$ cat config.mk
export PLATFORM = ihp-sg13g2
export DESIGN_NAME = if_stage_ctrl
export DESIGN_NICKNAME = d
export VERILOG_FILES = /design/src/rtl/if_stage_ctrl.sv
export SDC_FILE = /design/constraint.sdc
export NUM_CORES = 1
export LEC_CHECK = 0
export ABC_AREA = 1
export BUFFER_PORTS_ARGS = -buffer_cell sg13g2_buf_2
export CAP_MARGIN = 20
export CORE_ASPECT_RATIO = 1.2
export CORE_UTILIZATION = 30
export DETAILED_ROUTE_END_ITERATION = 6
export PLACE_DENSITY = 0.61
export SLEW_MARGIN = 15
export SYNTH_ARGS = -nofsm -noshare
export SYNTH_HDL_FRONTEND = slang
export SYNTH_SLANG_ARGS = --single-unit
$ cat constraint.sdc
create_clock -name clk -period 3 [get_ports clk]
set_input_delay 0.15 -clock clk [delete_from_list [all_inputs] [get_ports clk]]
set_output_delay 0.15 -clock clk [all_outputs]
set_load 0.05 [all_outputs]
$ cat src/rtl/if_stage_ctrl.sv
`default_nettype none
// ============================================================================
// if_stage_ctrl : PC and IF/ID register owner with stall/redirect/imem handshake
// Revision 1.0
// ============================================================================
module if_stage_ctrl #(
    parameter logic [31:0] RESET_PC = 32'h0000_0000,
    parameter int          CNT_W    = 16
) (
    input  logic             clk,
    input  logic             rst_n,
    input  logic             stall_req,
    input  logic             branch_taken,
    input  logic [31:0]      branch_target,
    output logic [31:0]      imem_addr,
    output logic             imem_req,
    input  logic             imem_ready,
    input  logic [31:0]      imem_instr,
    output logic [31:0]      if_id_instr,
    output logic [31:0]      if_id_pc4,
    output logic             if_id_valid,
    output logic             id_ex_ctrl_zero,
    output logic [CNT_W-1:0] stall_cnt,
    output logic [CNT_W-1:0] flush_cnt
);

    typedef enum logic [0:0] {
        ST_RUN  = 1'b0,
        ST_WAIT = 1'b1
    } state_t;

    state_t      state;
    state_t      state_nxt;
    logic [31:0] pc;
    logic [31:0] pc_nxt;
    logic [31:0] pc_plus4;
    logic [31:0] instr_nxt;
    logic [31:0] pc4_nxt;
    logic        valid_nxt;
    logic        req;

    assign pc_plus4        = pc + 32'd4;
    assign imem_addr       = pc;
    assign imem_req        = req;
    assign id_ex_ctrl_zero = stall_req;

    always_comb begin
        state_nxt = state;
        pc_nxt    = pc;
        instr_nxt = if_id_instr;
        pc4_nxt   = if_id_pc4;
        valid_nxt = if_id_valid;
        // A stall freezes everything; branch operands are not trustworthy then.
        if (!stall_req) begin
            if (branch_taken) begin
                pc_nxt    = branch_target;
                instr_nxt = 32'h0;
                valid_nxt = 1'b0;
                state_nxt = ST_RUN;
            end else if (imem_ready) begin
                instr_nxt = imem_instr;
                pc4_nxt   = pc_plus4;
                valid_nxt = 1'b1;
                pc_nxt    = pc_plus4;
                state_nxt = ST_RUN;
            end else begin
                instr_nxt = 32'h0;
                valid_nxt = 1'b0;
                state_nxt = ST_WAIT;
            end
        end
    end

    always_ff @(posedge clk or negedge rst_n) begin
        if (!rst_n) begin
            state       <= ST_RUN;
            pc          <= RESET_PC;
            if_id_instr <= 32'h0;
            if_id_pc4   <= 32'h0;
            if_id_valid <= 1'b0;
            req         <= 1'b0;
        end else begin
            state       <= state_nxt;
            pc          <= pc_nxt;
            if_id_instr <= instr_nxt;
            if_id_pc4   <= pc4_nxt;
            if_id_valid <= valid_nxt;
            req         <= 1'b1;
        end
    end

    // Counters stick at all-ones instead of wrapping.
    always_ff @(posedge clk or negedge rst_n) begin
        if (!rst_n) begin
            stall_cnt <= '0;
            flush_cnt <= '0;
        end else begin
            if (stall_req && !(&stall_cnt)) begin
                stall_cnt <= stall_cnt + CNT_W'(1);
            end
            if (!stall_req && branch_taken && !(&flush_cnt)) begin
                flush_cnt <= flush_cnt + CNT_W'(1);
            end
        end
    end

endmodule
`default_nettype wire

==> results of run 1 <==
## flip-flops by register name, summed over array words and instances (netlist names)
name and cells:
if_id_pc4 32, imem_req 1, if_id_valid 1, stall_cnt 16
if_id_instr 32, flush_cnt 16, imem_addr 32
## per-layer routing
layer / vias to the layer above / wire length, um / global-route usage
Metal1: 2752 / - / -
Metal2: 2317 / 13800 / 0.171
Metal3: 113 / 11400 / 0.107
Metal5: - / 5 / 0
Metal4: 2 / 777 / 0.00147
## power breakdown
group	switching (mW)	total [mW]	internal (mW)
clock network	0.624	2.20	1.58
logic	0.808	1.18	0.373
registers	0.143	2.86	2.72
total	1.57	6.25	4.67
## final timing paths
path	slack, ns	start	to	cells after the start
worst min-delay path	0.03	rst_n	imem_addr[23]	1
worst max-delay path	0.34	imem_addr[2]	imem_addr[29]	15
max in group asynchronous	2.06	rst_n	if_id_instr[19]	5
worst min register to register	0.28	flush_cnt[3]	flush_cnt[3]	1
min in group clk	0.03	branch_target[13]	imem_addr[13]	3
worst max register to register	0.34	imem_addr[2]	imem_addr[29]	15
## cell families (layout without fill, tap and decap cells)
kind of cell / after synthesis / in the layout / share of synthesized area
AOI/OAI and AO/OA: 145 / 145 / 0.126
xor gates and xnor gates: 40 / 40 / 0.0537
buffers and inverters: 121 / 441 / 0.0708
DFF: 130 / 130 / 0.589
muxes: 18 / 18 / 0.0304
other: 1 / 1 / 0.000671
and+or+nand+nor: 170 / 170 / 0.129
## layout by cell type, fill, tap and decap left out
cell type,synthesis,layout
buf_2,1,202
xor2_1,8,8
tiehi,1,1
mux2_2,1,1
nor3_1,2,2
dlygate4sd3_1,0,38
buf_8,2,33
xnor2_1,32,32
a21oi_1,41,41
nand2_2,3,3
inv_2,1,1
a21o_1,11,11
mux2_1,17,17
nor3_2,5,5
and2_1,5,5
nor2b_1,14,14
dfrbpq_1,130,130
nand2b_2,1,1
nand2b_1,9,9
nand3_1,13,13
buf_1,26,60
buf_16,0,16
nand2_1,80,80
o21ai_1,88,88
nand4_1,5,5
a22oi_1,5,5
inv_1,89,91
nor2_1,33,33
## through the flow
step / setup slack (ns) / area, um^2 / util / std cells / hold slack [ns]
final: 0.338 / 14900 / 0.424 / 945 / 0.0257
after global routing: 0.0660 / 14900 / 0.424 / 945 / 0.00167
after CTS: 0.219 / 14900 / 0.423 / 942 / 0.00800
after detailed placement: 0.231 / 12800 / 0.362 / 853 / 0.279
after global placement: 0.347 / 12800 / 0.362 / 853 / 0.277
after floorplan: 0.447 / 10800 / - / 625 / 0.247
## synthesized netlist by cell type, drive strengths merged
library cell,count
nor2,33
nand3,13
dfrbpq,130
xor2,8
nand4,5
o21ai,88
a21oi,41
nand2,83
and2,5
tiehi,1
a21o,11
nor3,7
nand2b,10
a22oi,5
nor2b,14
xnor2,32
buf,31
inv,90
mux2,18
## critical path: stages, from the launching register on
cell      delay [ns]
dfrbpq_1        0.24
nand2_2         0.11
nor3_2          0.11
nand4_1         0.18
nor3_2          0.18
nand4_1         0.28
nor3_2          0.22
nand4_1         0.14
buf_2           0.12
nor3_2          0.23
nand3_1         0.23
nor3_2          0.22
xnor2_1         0.17
nand2_2         0.07
nand2b_2        0.04
nand2_2         0.03
## final cells by class
cell class | count | area, um^2
fill | 2133 | 20300
sequential | 130 | 6370
timing repair buffer | 300 | 2890
multi-input combinational | 373 | 3670
inverter | 90 | 492
clock inverter | 2 | 10.9
clock buffer | 49 | 1500
tie | 1 | 7.26
## what timing repair did
action | 4_1_cts | 5_1_grt
endpoints found under the hold margin | 35 | 0
setup buffers | 0 | 3
setup endpoints to repair | 0 | 6
hold buffers | 38 | 0
resized for setup | 0 | 0
==> run_results.csv, run 1 <==
group,metric,value,unit
floorplan,placementRows,54,
grt,grt_pass1_vias,5479,
cts,cts_max_path_buffers,3,
timing,slew_headroom,0.877,
logic_synthesis,synth_fp_nets,694,
power,peakVddDrop,4210,uV
route,via_per_inst,5.49,
power,power.total,6.25,mW
logic_synthesis,synth_warnings,1,
timing,fin_setup_tns,0,ns
layout,fin_nets,1014,
status,violations,"max-fanout violations",
logic_synthesis,synth-seq-area-share,0.589,
grt,antenna_found_initial,0,
timing,fin_crit_sh,0.887,
grt,grt_pass1_wl,38.6,mm
timing,fmax,376,MHz
place,place.port_buffers,199,
logic_synthesis,syn_area,10800,um^2
floorplan,die_area,50600,um^2
floorplan,initial_utilization,0.306,
floorplan,core_area,35300,um^2
cts,cts_root_buf,"buf_8",
min_path,hold_path_class,"in2async",
floorplan,die_x,208,um
worst_setup_path,start_kind,"register",
timing,finalSetupViolations,0,
cts,cts_sinks,130,
place,gp_congestion,0.520,
worst_setup_path,path_class,"reg2reg",
cts,cts_tree,"built",
timing,period_needed,2.66,ns
floorplan,taps,0,
layout,n_antenna_cell,0,
cts,path_clk_slew,0.03,ns
cts,clock_latency,0.36,ns
timing,hold_viol_final,0,
grt,grt-ovfl-total,0,
route,firstDrtPassIters,5,
floorplan,ios,200,
worst_setup_path,cp_max_fo,7,
layout,drive_above_1_share,0.277,
timing,worstMarginPinSlew,0.309,ns
logic_synthesis,syn-instance-count,625,
power,p_leak,1380,nW
logic_synthesis,netlist_top_cells_area,"dfrbpq_1 59%, o21ai_1 7.4%, nand2_1 5.4%",
status,status,"finished, violations left",
logic_synthesis,synth_cell_types,27,
layout,area_growth,38.2,%
route,routed_wl,25.9,mm
route,wire_per_inst,27.4,um
worst_setup_path,cp.arrival,2.91,ns
logic_synthesis,post-synth-top-area-fraction,0.589,
timing,final_max_slew_viol_count,0,
logic_synthesis,synth-seq-cells,130,
timing,rsz0062_at_grt,"no",
run,maxCapViolCount,0,
grt,grt_max_degree,17,
logic_synthesis,synth_area_per_cell,17.3,um^2
cts,numCtsBuffers,49,
route,first_iter_violations,292,
logic_synthesis,yosys.area.top_type,"dfrbpq_1",
place,hpwl,20.3,mm
timing,clock_skew,0.00509,ns
route,drc,0,
worst_setup_path,end_kind,"register",
floorplan,die_y,243,um
cts,htreeDepth,5,
grt,grtUsageTotal,0.0685,
route,vias,5184,
worst_setup_path,cp.required,3.25,ns
timing,drv_fanout,1,
route,postRouteAntennaNets,0,
power,power.density,418,nW/um^2
No activity file was read; power rests on OpenSTA's default activity.
==> inputs of run 2 (changes only) <==
--- a/config.mk
+++ b/config.mk
@@ -11,7 +11,6 @@
 export CORE_ASPECT_RATIO = 1.2
 export CORE_UTILIZATION = 30
 export DETAILED_ROUTE_END_ITERATION = 6
-export PLACE_DENSITY = 0.61
 export SLEW_MARGIN = 15
 export SYNTH_ARGS = -nofsm -noshare
 export SYNTH_HDL_FRONTEND = slang
==> run 2 against run 1 <==
  * The run still ends with max-fanout violations unresolved
  * Final cell count is 0.32% lower
  * First-iteration DRC count is 13% higher
  * Largest power group unchanged
  * Sequential cell count stayed put
  * Largest cell class unchanged
  * Via count is 0.71% lower
==> run_results.csv, run 2 (synthesized netlist as in run 1, its figures left out) <==
group,metric,value,unit
layout,seqCellArea,6370,um^2
status,status,"finished, violations left",
timing,slew_headroom,0.888,
layout,drive_above_1_share,0.275,
power,p_leak,1390,nW
layout,n_antenna_cell,0,
timing,hold_viol_final,0,
timing,holdWs,0.0151,ns
layout,final_cell_mix,"199 x buf_2, 130 x dfrbpq_1, 91 x inv_1, 88 x o21ai_1, 80 x nand2_1",
floorplan,ios,200,
route,wire_per_inst,27.8,um
cts,path_clk_slew,0.02,ns
power,power.density,418,nW/um^2
place,gp_congestion,0.504,
route,routed_wl,26.2,mm
timing,period_needed,2.62,ns
cts,cts_sinks,130,
cts,cts_root_buf,"buf_8",
worst_setup_path,start_kind,"register",
floorplan,taps,0,
floorplan,placementRows,54,
worst_setup_path,startpoint,"imem_addr[2]",
worst_setup_path,critical_path.most_common_cell,"nor3_2",
layout,fin_nets,1011,
grt,grt_pass1_vias,5373,
worst_setup_path,crit_chain,"nand2_2 > nor3_2 > nand4_1 > nor3_2 > nand4_1 > nor3_2 > nand4_1 > nor3_2 > nand3_1 > nor3_2 > xnor2_1 > nand2_2 > nand2b_2 > nand2_2",
cts,cts_tree,"built",
worst_setup_path,cp_max_fo,7,
timing,final_max_slew_viol_count,0,
grt,antenna_found_initial,0,
cts,cts-resized-gates,0,
floorplan,initial_utilization,0.306,
floorplan,die_y,243,um
route,drc,0,
route,firstDrtPassIters,4,
layout,multiInputGateArea,3670,um^2
route,postRouteAntennaNets,0,
timing,finalSetupViolations,0,
timing,fmax,382,MHz
layout,area_growth,38.0,%
timing,rsz0062_at_grt,"no",
timing,fin_setup_tns,0,ns
floorplan,die_x,208,um
min_path,hp-start,"stall_req",
worst_setup_path,path_class,"reg2reg",
route,first_iter_violations,329,
worst_setup_path,rr_startpoint,"imem_addr[2]",
layout,layout_commonest_cell,"buf_2",
cts,htreeDepth,5,
route,via_per_inst,5.46,
grt,grtUsageTotal,0.0682,
floorplan,core_area,35300,um^2
layout,fin_util,0.423,
worst_setup_path,max_stage_delay,0.28,ns
worst_setup_path,crit_slowest_cell,"nor3_2",
cts,clock_latency,0.37,ns
timing,worstMarginPinSlew,0.281,ns
power,peakVddDrop,5600,uV
place,hpwl,20.4,mm
timing,fin_crit_sh,0.873,
min_path,hold_path_class,"in2reg",
cts,cts_max_path_buffers,3,
cts,numCtsBuffers,49,
worst_setup_path,cp.arrival,2.87,ns
timing,drv_fanout,1,
place,placed_area,12800,um^2
worst_setup_path,end_kind,"register",
place,place.port_buffers,199,
worst_setup_path,cp.required,3.25,ns
status,violations,"max-fanout violations",
grt,grt-ovfl-total,0,
layout,num-fill-cells,2113,
layout,finalInstanceArea,14900,um^2
grt,grt_max_degree,17,
run,maxCapViolCount,0,
route,vias,5147,
grt,grt_pass1_wl,38.5,mm
timing,clock_skew,0.00363,ns
floorplan,die_area,50600,um^2
## run 2: cell types whose count changed in the layout (fill, tap and decap cells not counted)
cell and change:
buf_2 -3
## run 2: per-stage QoR
step	worst slack, ns	cells	power, mW
floorplan	0.447	625	3.63
global placement	0.403	852	4.03
detailed placement	0.290	852	4.04
CTS	0.273	941	6.28
global route	0.129	942	6.46
finish	0.382	942	6.24
## run 2: final cells by class
cell class,count,share of cell area
flip-flops and latches,130,0.427
clock buffers,49,0.101
tie cells,1,0.000487
repair buffers,297,0.192
inverters,90,0.0330
clock inverters,2,0.000730
multi-input cells,373,0.246
## run 2: worst paths after layout
check	cells past startpoint	slack, ns	endpoint
worst max-delay path	14	0.38	imem_addr[29]
worst min-delay path	3	0.02	if_id_instr[22]
worst max register to register	14	0.38	imem_addr[29]
worst min register to register	1	0.28	flush_cnt[3]
max in group asynchronous	4	2.20	imem_addr[2]
min in group asynchronous	2	0.14	if_id_pc4[24]
## run 2: repair_timing
action	in CTS	in global routing
hold endpoints to repair	35	0
hold buffers	38	0
setup endpoints to repair	0	5
setup buffers	0	1
## run 2: layer usage
metal,part of all wire,global-route usage,up-vias,wire (um)
Metal5,0,0,-,0
Metal2,0.55,0.174,2313,14400
Metal4,0.023,0.00156,0,611
Metal1,-,-,2745,-
Metal3,0.43,0.104,89,11200
## run 2: where the power goes
part	internal, mW	switching (mW)
Sequential	2.72	0.144
Clock	1.58	0.616
Combinational	0.372	0.805
Total	4.67	1.56
## run 2: critical path, delay by kind of cell (launching register included)
family	cells	cell delay (ns)
simple gates	13	2.09
flops	1	0.24
xor+xnor	1	0.18
==> inputs of run 3 (changes only) <==
--- a/config.mk
+++ b/config.mk
@@ -11,6 +11,7 @@
 export CORE_ASPECT_RATIO = 1.2
 export CORE_UTILIZATION = 30
 export DETAILED_ROUTE_END_ITERATION = 6
+export REMOVE_ABC_BUFFERS = 1
 export SLEW_MARGIN = 15
 export SYNTH_ARGS = -nofsm -noshare
 export SYNTH_HDL_FRONTEND = slang
==> run 3 against run 2 <==
  * Maximum frequency is 0.78% higher
  * Largest power group unchanged
  * Final cell count increased by 0.32%
  * The flow still finishes with violations (max-fanout violations)
  * Critical path depth grew 2
==> run_results.csv, run 3 (synthesized netlist as in run 1, its figures left out) <==
group,metric,value,unit
status,status,"finished, violations left",
status,violations,"max-fanout violations",
floorplan,taps,0,
power,p_seq_frac,0.457,
worst_setup_path,cp.arrival,2.84,ns
layout,seqCellArea,6370,um^2
min_path,hold_path_class,"in2reg",
layout,num-fill-cells,2120,
cts,cts_max_path_buffers,3,
floorplan,initial_utilization,0.306,
worst_setup_path,timing.rr.end,"imem_addr[29]",
worst_setup_path,crit_chain,"nand2_2 > nor3_2 > nand4_1 > nor3_2 > nand4_1 > buf_2 > nor3_2 > nand4_1 > buf_4 > nor3_2 > nand3_1 > nor3_2 > xnor2_1 > nand2_2 > nand2b_2 > nand2_2",
timing,hold_viol_final,0,
layout,n_antenna_cell,0,
timing,drv_fanout,1,
min_path,hp-start,"stall_req",
timing,fin_crit_sh,0.866,
power,combPwrFrac,0.187,
route,via_per_inst,5.52,
timing,rsz0062_at_grt,"no",
grt,grt_pass1_wl,39.1,mm
place,place.port_buffers,199,
layout,area_growth,38.1,%
timing,worstMarginPinSlew,0.364,ns
floorplan,die_y,243,um
floorplan,die_area,50600,um^2
worst_setup_path,max_stage_delay,0.25,ns
cts,cts_sinks,130,
timing,finalSetupViolations,0,
place,placed_area,12800,um^2
cts,cts-resized-gates,0,
route,firstDrtPassIters,4,
grt,grt-ovfl-total,0,
cts,numCtsBuffers,49,
layout,final_cell_mix,"200 x buf_2, 130 x dfrbpq_1, 91 x inv_1, 88 x o21ai_1, 80 x nand2_1",
power,peakVddDrop,7450,uV
cts,htreeDepth,5,
cts,path_clk_slew,0.02,ns
grt,antenna_found_initial,0,
run,maxCapViolCount,0,
grt,grt-busiest-layer,"Metal2",
worst_setup_path,end_kind,"register",
floorplan,die_x,208,um
cts,cts_tree,"built",
power,switching_share,0.254,
cts,cts_root_buf,"buf_8",
layout,finalInstanceArea,14900,um^2
layout,drive_above_1_share,0.276,
layout,multiInputGateArea,3670,um^2
worst_setup_path,reg2reg_depth,16,
worst_setup_path,cp.required,3.25,ns
worst_setup_path,crit_family,"simple AND/OR/NAND/NOR gates",
grt,grtUsageTotal,0.0687,
grt,grt_max_degree,17,
place,gp_congestion,0.504,
worst_setup_path,startpoint,"imem_addr[2]",
grt,use_metal4,0.000346,
worst_setup_path,regToRegSetupSlack,0.40,ns
power,power.density,420,nW/um^2
route,vias,5213,
floorplan,core_area,35300,um^2
timing,fmax,385,MHz
layout,fin_util,0.423,
timing,fin_setup_tns,0,ns
timing,slew_headroom,0.855,
worst_setup_path,crit_slowest_cell,"dfrbpq_1",
power,p_leak,1390,nW
layout,layout_commonest_cell,"buf_2",
grt,metal3_usage,0.111,
worst_setup_path,setup.worst_path.end,"imem_addr[29]",
worst_setup_path,start_kind,"register",
timing,period_needed,2.60,ns
timing,clock_skew,0.00537,ns
route,wire_per_inst,27.8,um
layout,fin_nets,1014,
route,routed_wl,26.3,mm
grt,grt_pass1_vias,5385,
power,clockPowerShare,0.355,
worst_setup_path,worst-path-stages,16,
worst_setup_path,rr_startpoint,"imem_addr[2]",
route,postRouteAntennaNets,0,
route,first_iter_violations,213,
worst_setup_path,critical_path.most_common_cell,"nor3_2",
worst_setup_path,critical_path_buf_inv_count,2,
floorplan,ios,200,
place,hpwl,20.1,mm
power,power_switching,1.59,mW
route,drc,0,
power,power.internal,4.67,mW
grt,metal2_usage,0.169,
worst_setup_path,cp_max_fo,6,
cts,clock_latency,0.36,ns
worst_setup_path,path_class,"reg2reg",
timing,final_max_slew_viol_count,0,
floorplan,placementRows,54,
-- run 3: routing by layer --
layer   up-vias  wire [um]
Metal3       72      11800
Metal1     2748          -
Metal2     2393      14100
Metal5        -          0
Metal4        0        379
-- run 3: repair_timing --
action                     in CTS  in global routing
hold buffers                   36                  0
setup endpoints to repair       0                  7
setup buffers                   0                  5
hold endpoints to repair       36                  0
-- run 3: stage by stage --
step           total power, mW  hold slack, ns  instances  worst slack [ns]
2_1_floorplan             3.61           0.246        594            0.0755
3_3_place_gp              4.02           0.278        853             0.208
3_5_place_dp              4.04           0.281        853            0.0853
4_1_cts                   6.30         0.00453        940            0.0852
5_1_grt                   6.49          0.0158        945            0.0770
6_report                  6.26          0.0208        945             0.402
-- run 3: how the worst min path moves through the flow --
stage	endpoint	slack, ns	depth (start not counted)
final	if_id_instr[15]	0.02	3
after global routing	if_id_instr[14]	0.02	3
after CTS	if_id_instr[14]	0.005	3
after detailed placement	if_id_instr[28]	0.28	2
after global placement	flush_cnt[3]	0.28	1
after floorplan	flush_cnt[0]	0.25	0
-- run 3: final cells by class --
| cell class | count | area share |
|---|---|---|
| clock buffer | 49 | 0.101 |
| clock inverter | 2 | 0.000729 |
| inverter | 90 | 0.0329 |
| multi-input combinational | 373 | 0.246 |
| sequential | 130 | 0.427 |
| tie | 1 | 0.000486 |
| timing repair buffer | 300 | 0.193 |
-- run 3: tightest hold or removal path, delay by kind of cell --
| family | cells | cell delay [ns] |
|---|---|---|
| compound gates | 1 | 0.04 |
| buf+inv | 1 | 0.11 |
| simple gates | 1 | 0.05 |
-- run 3: power groups by stage --
| stage | logic (mW) | registers (mW) | clock network (mW) |
|---|---|---|---|
| after floorplan | 0.272 | 3.34 | 0 |
| after global placement | 1.15 | 2.88 | 0 |
| after detailed placement | 1.16 | 2.88 | 0 |
| after CTS | 1.19 | 2.87 | 2.25 |
| after global routing | 1.25 | 2.89 | 2.35 |
| final | 1.17 | 2.86 | 2.23 |
